===== config.mk =====
export PLATFORM = ihp-sg13g2
export DESIGN_NAME = sqrt_arbiter
export DESIGN_NICKNAME = d
export VERILOG_FILES = /design/src/rtl/sqrt_arbiter.sv
export SDC_FILE = /design/constraint.sdc
export NUM_CORES = 1
export LEC_CHECK = 0
export BUFFER_PORTS_ARGS = -buffer_cell sg13g2_buf_4
export CAP_MARGIN = 20
export CORE_ASPECT_RATIO = 0.9
export CORE_MARGIN = 25
export CORE_UTILIZATION = 25
export CTS_BUF_LIST = sg13g2_buf_8
export DETAILED_ROUTE_END_ITERATION = 16
export GPL_TIMING_DRIVEN = 0
export RECOVER_POWER = 100
export SYNTH_ARGS = -nofsm -noshare
export SYNTH_HDL_FRONTEND = slang
export SYNTH_SLANG_ARGS = --single-unit

===== constraint.sdc =====
create_clock -name clk -period 1.5 [get_ports clk]
set_input_delay 0.075 -clock clk [delete_from_list [all_inputs] [get_ports clk]]
set_output_delay 0.075 -clock clk [all_outputs]
set_load 0.02 [all_outputs]

===== src/rtl/sqrt_arbiter.sv =====
// ============================================================================
//  Module      : sqrt_arbiter
//  Description : Round-robin arbiter that shares one iterative square-root
//                core among NREQ requesters. Latches the granted operand,
//                sequences the core (launch / wait / clear) and returns a
//                registered result with requester id and timeout error flag.
//  Revision    : 1.0 - initial release
// ============================================================================
`default_nettype none

module sqrt_arbiter #(
  parameter int NREQ    = 4,
  parameter int TIMEOUT = 31
) (
  input  logic                       clk,
  input  logic                       enable,
  input  logic [NREQ-1:0]            req_valid,
  output logic [NREQ-1:0]            req_ready,
  input  logic [NREQ-1:0]            req_sign,
  input  logic [7*NREQ-1:0]          req_exp,
  input  logic [11*NREQ-1:0]         req_mant,
  input  logic [4*NREQ-1:0]          req_flags,
  output logic                       core_enable,
  output logic                       core_n_valid,
  output logic                       core_sign,
  output logic [6:0]                 core_exp,
  output logic [10:0]                core_mant,
  output logic                       core_is_nan,
  output logic                       core_is_pinf,
  output logic                       core_is_ninf,
  output logic                       core_is_num,
  input  logic                       core_result,
  input  logic                       core_sign_o,
  input  logic [6:0]                 core_exp_o,
  input  logic [10:0]                core_mant_o,
  input  logic                       core_nan_o,
  input  logic                       core_pinf_o,
  input  logic                       core_ninf_o,
  output logic [NREQ-1:0]            rsp_valid,
  output logic [$clog2(NREQ)-1:0]    rsp_id,
  output logic                       rsp_sign,
  output logic [6:0]                 rsp_exp,
  output logic [10:0]                rsp_mant,
  output logic                       rsp_nan,
  output logic                       rsp_pinf,
  output logic                       rsp_ninf,
  output logic                       rsp_err,
  output logic                       busy
);

  localparam int IDW = $clog2(NREQ);
  // Counter must hold TIMEOUT+1 without wrapping
  localparam int CW  = $clog2(TIMEOUT + 2);
  localparam logic [CW-1:0] c_tmo = CW'(TIMEOUT);

  typedef enum logic [1:0] {
    S_IDLE   = 2'd0,
    S_LAUNCH = 2'd1,
    S_WAIT   = 2'd2,
    S_RESP   = 2'd3
  } state_t;

  state_t              r_state;
  state_t              w_state_nx;
  logic [IDW-1:0]      r_ptr;
  logic [IDW-1:0]      r_grant;
  logic [CW-1:0]       r_cnt;
  logic                r_op_sign;
  logic [6:0]          r_op_exp;
  logic [10:0]         r_op_mant;
  logic [3:0]          r_op_flags;
  logic                r_rsp_sign;
  logic [6:0]          r_rsp_exp;
  logic [10:0]         r_rsp_mant;
  logic                r_rsp_nan;
  logic                r_rsp_pinf;
  logic                r_rsp_ninf;
  logic                r_rsp_err;
  logic                w_found;
  logic [IDW-1:0]      w_gnt;
  logic [NREQ-1:0]     w_ready;
  logic [NREQ-1:0]     w_rsp_v;

  // Round-robin search: first requester above the pointer, wrapping modulo NREQ
  always_comb begin
    w_found = 1'b0;
    w_gnt   = '0;
    for (int k = 1; k <= NREQ; k++) begin
      int idx;
      idx = int'(r_ptr) + k;
      if (idx >= NREQ) idx = idx - NREQ;
      if (!w_found && req_valid[idx]) begin
        w_found = 1'b1;
        w_gnt   = IDW'(idx);
      end
    end
  end

  // Accept pulse only while idle; forced low while reset is held
  always_comb begin
    w_ready = '0;
    if (enable && (r_state == S_IDLE) && w_found) w_ready[w_gnt] = 1'b1;
  end

  // Next-state decode for the job sequencer
  always_comb begin
    w_state_nx = r_state;
    case (r_state)
      S_IDLE:   if (w_found) w_state_nx = S_LAUNCH;
      S_LAUNCH: w_state_nx = S_WAIT;
      S_WAIT:   if (core_result || (r_cnt == c_tmo)) w_state_nx = S_RESP;
      S_RESP:   w_state_nx = S_IDLE;
      default:  w_state_nx = S_IDLE;
    endcase
  end

  // State register
  always_ff @(posedge clk or negedge enable) begin
    if (!enable) r_state <= S_IDLE;
    else         r_state <= w_state_nx;
  end

  // Grant pointer, operand latch and wait counter
  always_ff @(posedge clk or negedge enable) begin
    if (!enable) begin
      r_ptr      <= IDW'(NREQ - 1);
      r_grant    <= '0;
      r_cnt      <= '0;
      r_op_sign  <= 1'b0;
      r_op_exp   <= '0;
      r_op_mant  <= '0;
      r_op_flags <= '0;
    end else begin
      case (r_state)
        S_IDLE: begin
          if (w_found) begin
            r_ptr      <= w_gnt;
            r_grant    <= w_gnt;
            r_op_sign  <= req_sign[w_gnt];
            r_op_exp   <= req_exp[7*int'(w_gnt) +: 7];
            r_op_mant  <= req_mant[11*int'(w_gnt) +: 11];
            r_op_flags <= req_flags[4*int'(w_gnt) +: 4];
          end
        end
        S_LAUNCH: r_cnt <= '0;
        S_WAIT:   r_cnt <= r_cnt + 1'b1;
        default:  ;
      endcase
    end
  end

  // Response capture: a core result beats a simultaneous timeout
  always_ff @(posedge clk or negedge enable) begin
    if (!enable) begin
      r_rsp_sign <= 1'b0;
      r_rsp_exp  <= '0;
      r_rsp_mant <= '0;
      r_rsp_nan  <= 1'b0;
      r_rsp_pinf <= 1'b0;
      r_rsp_ninf <= 1'b0;
      r_rsp_err  <= 1'b0;
    end else if (r_state == S_WAIT) begin
      if (core_result) begin
        r_rsp_sign <= core_sign_o;
        r_rsp_exp  <= core_exp_o;
        r_rsp_mant <= core_mant_o;
        r_rsp_nan  <= core_nan_o;
        r_rsp_pinf <= core_pinf_o;
        r_rsp_ninf <= core_ninf_o;
        r_rsp_err  <= 1'b0;
      end else if (r_cnt == c_tmo) begin
        r_rsp_sign <= 1'b1;
        r_rsp_exp  <= 7'sd16;
        r_rsp_mant <= 11'b100_0000_0000;
        r_rsp_nan  <= 1'b1;
        r_rsp_pinf <= 1'b0;
        r_rsp_ninf <= 1'b0;
        r_rsp_err  <= 1'b1;
      end
    end
  end

  // One-hot response strobe decoded from registered state and grant
  always_comb begin
    w_rsp_v = '0;
    if (r_state == S_RESP) w_rsp_v[r_grant] = 1'b1;
  end

  // Enable is low in IDLE and RESP so the sticky core done state clears
  assign core_enable  = (r_state == S_LAUNCH) || (r_state == S_WAIT);
  assign core_n_valid = (r_state == S_LAUNCH);
  assign core_sign    = r_op_sign;
  assign core_exp     = r_op_exp;
  assign core_mant    = r_op_mant;
  assign core_is_num  = r_op_flags[3];
  assign core_is_ninf = r_op_flags[2];
  assign core_is_pinf = r_op_flags[1];
  assign core_is_nan  = r_op_flags[0];

  assign req_ready = w_ready;
  assign rsp_valid = w_rsp_v;
  assign rsp_id    = (r_state == S_RESP) ? r_grant : '0;
  assign rsp_sign  = r_rsp_sign;
  assign rsp_exp   = r_rsp_exp;
  assign rsp_mant  = r_rsp_mant;
  assign rsp_nan   = r_rsp_nan;
  assign rsp_pinf  = r_rsp_pinf;
  assign rsp_ninf  = r_rsp_ninf;
  assign rsp_err   = r_rsp_err;
  assign busy      = (r_state != S_IDLE);

endmodule

`default_nettype wire

==> results.yml, run 1 <==
outcome:
  status: "finished with violations"
  failed_checks: "fanout limit"
sta:
  finalHoldViolations: 0
  tightest_slew_ns: 0.283
  fin_setup_tns_ns: 0
  finalSetupViolations: 0
  drv_fanout: 1
  skew_ns: 0.00602
  fin_ws_ns: 0.0787
  fin_crit_sh_pct: 94.8
  drv_slew: 0
  layout_min_cycle_time_ns: 1.42
  fmax_mhz: 704
  maxSlewHeadroom_pct: 88.7
cells_and_area:
  nNetsFinal: 867
  postLayoutCoreUtil_pct: 37.1
  syn2layout_area_growth_pct: 44.6
  seqCellArea_um2: 2840
  multiInputGateArea_um2: 3740
  fin_cells: 750
  drive_gt1_share_pct: 28.3
  n_antenna_cell: 0
  n_fill_cell: 1876
yosys:
  synth_comb_area_leader: "compound AO/OA/AOI/OAI gates"
  postSynthAreaPerCell_um2: 15.0
  synth-simple-area-share_pct: 20.6
  synth_area_leaders: "dfrbpq_1 39%, a221oi_1 11%, a21o_1 7.6%, and2_1 4.7%, o21ai_1 4.6%"
  yosysMostFrequentCell: "dfrbpq_1"
  synth_ff_type: "dfrbpq_1"
  yosysUniqueCellTypes: 29
  syn_area_um2: 7340
  synth-compound-area-share_pct: 28.2
  ys_seq_area_share_pct: 38.7
  synth_area_leader_cell: "dfrbpq_1"
  mappedNetlistNets: 611
  synth_common_cells: "58 x dfrbpq_1, 56 x a221oi_1, 44 x a21o_1"
  synth_seq_cells: 58
  netlist_instances: 490
  yosysTopAreaCellShare_pct: 38.7
  yosysWarnings: 1
  synthXorXnorAreaFrac_pct: 0.198
  synthMuxAreaShare_pct: 1.48
placed_design:
  placed_cells: 714
  io_buffers: 177
  place.gp.congestion: 0.579
  hpwl_um: 20700
  post-place-ws_ns: -0.285
worst_setup_path:
  crit_slowest_cell: "dfrbpq_1"
  critPathBufInv: 5
  start_kind: "flop"
  cp_data_required_time_ns: 1.42
  critPathCaptureType: "output port"
  path_class: "reg2out"
  path_delay_family: "buffers and inverters"
  cpMostUsedCell: "buf_8"
  cpPeakStageDelay_ns: 0.18
  path_cells: "buf_8, buf_4, or2_2, nor2_2, buf_8, buf_8, nand2_2, nor3_2, buf_4"
  worstPathArrival_ns: 1.35
  path_max_fanout: 8
drt:
  viasPerCell: 5.98
  vias: 4485
  postRouteWirelength_um: 25200
  ant_nets: 0
  dr.pass1.iters: 4
  wl_per_cell_um: 33.6
  initialDrtViolationCount: 323
  drc: 0
die:
  tap_cells: 0
  initial_utilization_pct: 25.7
  die_w_um: 231
  fp-row-count: 42
  die_h_um: 213
  ios: 180
  die-area_um2: 49000
  coreArea_um2: 28600
grt:
  grt_max_degree: 17
  antenna_found_initial: 0
  track_usage_pct: 6.83
  grt_pass1_wl_um: 36900
  grt_pass1_vias: 4774
  overflow: 0
clocking:
  cts_buffer_depth: 2
  cts_made_buffers: 17
  ctsHtreeMaxLevel: 4
  insertion_delay_ns: 0.23
  cts.sinks: 58
  cts_tree: "done"
  clk_pin_slew_worst_paths_ns: 0.03
  root_buffer: "buf_8"
worst_hold_path:
  hold_class: "in2reg"
job:
  cap_violations: 0
power_and_ir_drop:
  p_per_area_nw_per_um2: 803
  finalPower_mw: 8.52
  p_leak_nw: 1190
  ir_drop_mv: 12.5
-- registers in the layout, summed over array words and instances, names as in the netlist, 2 cells and up --
signal and count:
core_mant 11, rsp_mant 11, core_exp 7, rsp_exp 7
r_cnt 6, r_op_flags 4, r_grant 2, r_ptr 2
r_state 2
-- layer usage --
| layer | vias to the layer above | wire (um) | part of all wire, % | GRT usage [%] |
|---|---|---|---|---|
| Metal2 | 2075 | 12300 | 49 | 15.7 |
| Metal1 | 2323 | - | - | - |
| Metal5 | - | 0 | 0 | 0 |
| Metal4 | 0 | 478 | 1.9 | 0 |
| Metal3 | 87 | 12300 | 49 | 12.0 |
-- power by group --
group | total [mW] | internal, mW | switching, mW
sequential | 3.29 | 3.06 | 0.226
combinational | 3.90 | 1.75 | 2.15
clock | 1.34 | 0.834 | 0.504
-- placed cells by master, fill, tap and decap left out, drive strengths merged --
cell and instances:
dlygate4sd3 1, nor2 18, nor2b 22, buf 305, a21o 44, and2 38
dfrbpq 58, nand2b 24, or2 7, nand3 2, nor3 6, a22oi 26
nand3b 2, a221oi 56, nand2 14, o21ai 37, mux2 6, a21oi 8
inv 48, nor4 2, xor2 1, and3 25
-- logic make-up after synthesis --
logic type,after synthesis
compound gates,171
xor+xnor,1
buf+inv,94
flops,58
mux,6
simple gates,160
-- layout make-up --
class | count | share of cell area [%]
clock inverters | 6 | 0.308
flip-flops and latches | 58 | 26.8
clock buffers | 17 | 3.78
multi-input cells | 338 | 35.3
plain buffers | 50 | 5.67
inverters | 42 | 2.17
repair buffers | 239 | 26.0
-- final timing paths --
| check | startpoint | endpoint | slack (ns) | depth (start not counted) |
|---|---|---|---|---|
| hold reg to reg | rsp_exp[4] | rsp_exp[4] | 0.29 | 2 |
| min in group asynchronous | enable | r_ptr[1] | 0.21 | 2 |
| setup reg to reg | r_ptr[1] | core_exp[3] | 0.09 | 10 |
| max in group asynchronous | enable | rsp_exp[1] | 0.17 | 6 |
| hold / removal | core_result | rsp_err | 0.03 | 2 |
| setup / recovery | r_state[1] | req_ready[1] | 0.08 | 9 |
-- through the flow --
step	cell area (um2)	hold WS, ns
finish	10600	0.0348
CTS	10800	0.0134
detailed placement	10300	0.262
global route	10600	0.0288
global placement	9910	0.252
floorplan	7340	0.157
-- timing repair --
item / 4_1_cts / 5_1_grt
hold endpoints to repair: 1 / 0
gates cloned: 0 / 0
endpoints found under the setup margin: 41 / 43
setup buffers: 3 / 11
pin swaps: 6 / 13
gates resized for setup: 25 / 33
hold buffers: 1 / 0
No activity file was read; power rests on OpenSTA's default activity.
==> run 2, diff against run 1 <==
--- a/config.mk
+++ b/config.mk
@@ -13,6 +13,7 @@
 export CTS_BUF_LIST = sg13g2_buf_8
 export DETAILED_ROUTE_END_ITERATION = 16
 export GPL_TIMING_DRIVEN = 0
+export HOLD_SLACK_MARGIN = 0.12
 export RECOVER_POWER = 100
 export SYNTH_ARGS = -nofsm -noshare
 export SYNTH_HDL_FRONTEND = slang
==> results.yml, run 2 (synthesis gave the netlist of run 1 again) <==
drt:
  initialDrtViolationCount: 349
  vias: 4777
  postRouteWirelength_um: 26700
  dr.pass1.iters: 4
  wl_per_cell_um: 32.9
  viasPerCell: 5.88
  drc: 0
  ant_nets: 0
power_and_ir_drop:
  intPower_mw: 5.73
  p_seq_share_pct: 37.9
  p_sw_share_pct: 33.8
  comb_power_share_pct: 46.6
  clkPwrFrac_pct: 15.5
  p_per_area_nw_per_um2: 745
  total_switching_power_mw: 2.93
  ir_drop_mv: 12.6
  p_leak_nw: 1150
sta:
  finalSetupViolations: 0
  fmax_mhz: 705
  layout_min_cycle_time_ns: 1.42
  holdWs_ns: 0.115
  drv_fanout: 1
  skew_ns: 0.00616
  finalHoldViolations: 0
  drv_slew: 0
  fin_crit_sh_pct: 94.5
  tightest_slew_ns: 0.281
  maxSlewHeadroom_pct: 88.8
clocking:
  cts_tree: "done"
  cts_made_buffers: 17
  clk_pin_slew_worst_paths_ns: 0.03
  ctsHtreeMaxLevel: 4
  cts_buffer_depth: 2
  insertion_delay_ns: 0.23
  root_buffer: "buf_8"
  cts.sinks: 58
worst_setup_path:
  r2r_cells: 10
  cpPeakStageDelay_ns: 0.17
  cpMostUsedCell: "buf_2"
  timing.rr.start: "r_ptr[1]"
  critPathCaptureType: "flop"
  crit_slowest_cell: "dfrbpq_1"
  start_kind: "flop"
  path_class: "reg2reg"
  rrSetupSlack_ns: 0.08
  worstPathArrival_ns: 1.53
  cp_data_required_time_ns: 1.61
  path_max_fanout: 8
  path_cells: "buf_2, buf_4, mux2_1, buf_2, buf_1, buf_2, and3_1, a221oi_1, a21o_1, a22oi_1"
  r2r_end: "core_exp[5]"
cells_and_area:
  n_antenna_cell: 0
  layout_common_cells: "143 x buf_4, 106 x buf_1, 63 x dlygate4sd3_1, 58 x dfrbpq_1, 56 x a221oi_1"
  syn2layout_area_growth_pct: 58.3
  postLayoutCoreUtil_pct: 40.7
  final_common_cell: "buf_4"
  nNetsFinal: 930
  drive_gt1_share_pct: 26.2
die:
  die-area_um2: 49000
  die_w_um: 231
  initial_utilization_pct: 25.7
  ios: 180
  fp-row-count: 42
  coreArea_um2: 28600
  tap_cells: 0
  die_h_um: 213
outcome:
  failed_checks: "fanout limit"
  status: "finished with violations"
grt:
  track_usage_pct: 7.21
  metal4_usage_pct: 0
  grt_max_degree: 17
  overflow: 0
  busiest_layer: "Metal2"
  grt_pass1_vias: 5062
  antenna_found_initial: 0
  metal2_usage_pct: 17.4
  grt_pass1_wl_um: 39200
  gr-usage-metal3_pct: 12.0
worst_hold_path:
  hold_class: "in2reg"
  worstHoldPathCells: 3
  min_from: "req_mant[43]"
  whs_endpoint: "core_mant[10]"
placed_design:
  place.gp.congestion: 0.579
  io_buffers: 177
  hpwl_um: 20700
job:
  cap_violations: 0
## run 2: worst max-delay path by stage
stage	startpoint	endpoint	cells past startpoint
CTS	r_ptr[1]	req_ready[2]	9
detailed placement	r_state[1]	core_exp[5]	10
global placement	r_ptr[1]	core_mant[10]	8
finish	r_ptr[1]	core_exp[5]	10
floorplan	r_state[0]	rsp_exp[0]	8
global route	r_ptr[1]	req_ready[2]	9
## run 2: area by class of cell
type	instances	area, um2
timing repair buffer	301	3780
fill	1797	17000
inverter	42	230
sequential	58	2840
clock inverter	6	32.7
clock buffer	17	401
buffer	51	593
multi-input combinational	338	3740
## run 2: through the flow
stage               TNS [ns]  cell area (um2)  setup slack (ns)  instances  power (mW)
floorplan                  0             7340             0.335        490        5.53
global placement           0             9910            0.0619        667        7.22
detailed placement     -6.95            10300            -0.285        714        7.40
CTS                        0            11800           0.00499        802        8.96
global route        -0.00521            11600          -0.00521        813        9.22
finish                     0            11600            0.0819        813        8.66
## run 2: worst max-delay path, delay by kind of cell (launching register included)
family,cells,cell delay [ns]
buf+inv,5,0.52
compound gates,3,0.33
flops,1,0.17
mux,1,0.16
simple gates,1,0.10
## run 2: timing repair
item | CTS | global route
endpoints found under the hold margin | 43 | 0
setup buffers | 3 | 11
pin swaps | 6 | 12
setup endpoints to repair | 41 | 43
hold buffers | 63 | 0
resized for setup | 25 | 39
## run 2: power by group through the flow
| stage | Clock [mW] | Sequential [mW] | Combinational, mW |
|---|---|---|---|
| after floorplan | 0 | 3.58 | 1.95 |
| after detailed placement | 0 | 3.32 | 4.09 |
| after CTS | 1.37 | 3.31 | 4.29 |
| final | 1.34 | 3.28 | 4.03 |
| after global routing | 1.43 | 3.34 | 4.45 |
| after global placement | 0 | 3.31 | 3.91 |
## run 2: routing by layer
| layer | share of wire, % | wire (um) | vias up |
|---|---|---|---|
| Metal1 | - | - | 2452 |
| Metal2 | 51 | 13700 | 2238 |
| Metal3 | 47 | 12500 | 87 |
| Metal4 | 2.1 | 556 | 0 |
| Metal5 | 0 | 0 | - |
==> run 3, diff against run 2 <==
--- a/config.mk
+++ b/config.mk
@@ -10,11 +10,12 @@
 export CORE_ASPECT_RATIO = 0.9
 export CORE_MARGIN = 25
 export CORE_UTILIZATION = 25
-export CTS_BUF_LIST = sg13g2_buf_8
+export CTS_BUF_LIST = sg13g2_buf_16
 export DETAILED_ROUTE_END_ITERATION = 16
 export GPL_TIMING_DRIVEN = 0
 export HOLD_SLACK_MARGIN = 0.12
 export RECOVER_POWER = 100
+export SKIP_LAST_GASP = 1
 export SYNTH_ARGS = -nofsm -noshare
 export SYNTH_HDL_FRONTEND = slang
 export SYNTH_SLANG_ARGS = --single-unit
==> results.yml, run 3 (synthesis gave the netlist of run 1 again) <==
outcome:
  status: "finished with violations"
  failed_checks: "fanout limit"
grt:
  overflow: 0
  antenna_found_initial: 0
  track_usage_pct: 7.14
  grt_pass1_wl_um: 38600
  grt_max_degree: 17
  grt_pass1_vias: 4991
clocking:
  cts_buffer_depth: 2
  cts_tree: "done"
  insertion_delay_ns: 0.22
  cts_made_buffers: 17
  root_buffer: "buf_16"
  clk_pin_slew_worst_paths_ns: 0.02
  ctsHtreeMaxLevel: 4
  cts.sinks: 58
die:
  die_w_um: 231
  die_h_um: 213
  initial_utilization_pct: 25.7
  ios: 180
  fp-row-count: 42
  tap_cells: 0
  die-area_um2: 49000
  coreArea_um2: 28600
cells_and_area:
  final_common_cell: "buf_4"
  nNetsFinal: 929
  multiInputGateArea_um2: 3740
  syn2layout_area_growth_pct: 63.3
  drive_gt1_share_pct: 26.2
  layout_common_cells: "142 x buf_4, 106 x buf_1, 62 x dlygate4sd3_1, 58 x dfrbpq_1, 56 x a221oi_1"
  seqCellArea_um2: 2840
  n_fill_cell: 1778
  n_antenna_cell: 0
  fin_cells: 812
power_and_ir_drop:
  clkPwrFrac_pct: 23.7
  p_per_area_nw_per_um2: 800
  intPower_mw: 6.53
  comb_power_share_pct: 41.9
  total_switching_power_mw: 3.06
  p_leak_nw: 1140
  ir_drop_mv: 11.7
  p_seq_share_pct: 34.4
  p_sw_share_pct: 31.9
placed_design:
  placed_cells: 714
  place.gp.congestion: 0.579
  hpwl_um: 20700
  post-place-ws_ns: -0.285
  io_buffers: 177
worst_setup_path:
  crit_cells: 9
  path_cells: "buf_1, buf_4, or2_2, nor2_2, buf_8, buf_8, nand2_2, nor3_2, buf_8"
  path_class: "reg2out"
  cp_data_required_time_ns: 1.42
  crit_slowest_cell: "or2_2"
  r2r_cells: 10
  timing.rr.start: "r_ptr[1]"
  path_delay_family: "simple AND/OR/NAND/NOR gates"
  r2r_end: "core_exp[3]"
  critPathCaptureType: "output port"
  critPathBufInv: 5
  cpMostUsedCell: "buf_8"
  worstPathArrival_ns: 1.34
  cpPeakStageDelay_ns: 0.17
  rrSetupSlack_ns: 0.08
  path_max_fanout: 8
  start_kind: "flop"
sta:
  drv_slew: 0
  fmax_mhz: 705
  fin_crit_sh_pct: 94.6
  drv_fanout: 1
  skew_ns: 0.00786
  finalHoldViolations: 0
  finalSetupViolations: 0
  maxSlewHeadroom_pct: 86.0
  tightest_slew_ns: 0.352
  layout_min_cycle_time_ns: 1.42
  fin_ws_ns: 0.0815
  rsz0062_at_grt: "yes"
drt:
  dr.pass1.iters: 4
  vias: 4761
  initialDrtViolationCount: 360
  drc: 0
  ant_nets: 0
  postRouteWirelength_um: 26600
  wl_per_cell_um: 32.8
  viasPerCell: 5.86
worst_hold_path:
  whs_endpoint: "core_exp[4]"
  hold_class: "in2reg"
  worstHoldPathCells: 3
  min_from: "req_exp[25]"
job:
  cap_violations: 0
## run 3: what timing repair did
| item | CTS | global route |
|---|---|---|
| hold buffers | 51 | 11 |
| setup buffers | 3 | 12 |
| hold endpoints to repair | 38 | 6 |
| resized for setup | 23 | 37 |
| pin swaps | 7 | 11 |
| setup endpoints to repair | 43 | 43 |
## run 3: layout make-up
cell class,instances,area share [%]
Buffer,50,4.89
Clock buffer,17,6.43
Clock inverter,6,0.272
Inverter,42,1.92
Multi-Input combinational cell,338,31.2
Sequential cell,58,23.7
Timing Repair Buffer,301,31.6
## run 3: through the flow
| step | power [mW] | cell area (um2) | util [%] | setup TNS [ns] | hold WS [ns] |
|---|---|---|---|---|---|
| after floorplan | 5.53 | 7340 | - | 0 | 0.157 |
| after global placement | 7.22 | 9910 | 34.7 | 0 | 0.252 |
| after detailed placement | 7.40 | 10300 | 35.9 | -6.95 | 0.262 |
| after CTS | 9.87 | 12000 | 41.8 | -0.0108 | 0.122 |
| after global routing | 10.2 | 12000 | 42.0 | -0.0661 | 0.129 |
| final | 9.59 | 12000 | 42.0 | 0 | 0.135 |
## run 3: power groups by stage
stage          sequential [mW]  combinational (mW)  clock, mW
5_1_grt                   3.35                4.43       2.39
6_report                  3.30                4.02       2.28
2_1_floorplan             3.58                1.95          0
4_1_cts                   3.31                4.24       2.31
3_3_place_gp              3.31                3.91          0
3_5_place_dp              3.32                4.09          0
## run 3: worst reg2reg max path, stage by stage (launching register included)
cell	delay (ns)
dfrbpq_1	0.16
buf_2	0.08
buf_4	0.09
nand2b_2	0.14
a21o_1	0.13
buf_4	0.10
buf_4	0.09
buf_2	0.11
a221oi_1	0.17
a21o_1	0.16
a22oi_1	0.05
## run 3: how the worst max path moves through the flow
| stage | start | end | slack, ns |
|---|---|---|---|
| 4_1_cts | r_state[1] | req_ready[1] | -0.01 |
| 3_3_place_gp | r_ptr[1] | core_mant[10] | 0.06 |
| 2_1_floorplan | r_state[0] | rsp_exp[0] | 0.34 |
| 3_5_place_dp | r_state[1] | core_exp[5] | -0.28 |
| 6_report | r_state[1] | req_ready[1] | 0.08 |
| 5_1_grt | r_ptr[1] | r_op_flags[2] | -0.02 |
## run 3: layer usage
layer | GRT usage [%] | routed length (um) | part of all wire, %
Metal2 | 17.1 | 13800 | 52
Metal3 | 12.0 | 12400 | 46
Metal4 | 0 | 467 | 1.8
Metal5 | 0 | 0 | 0
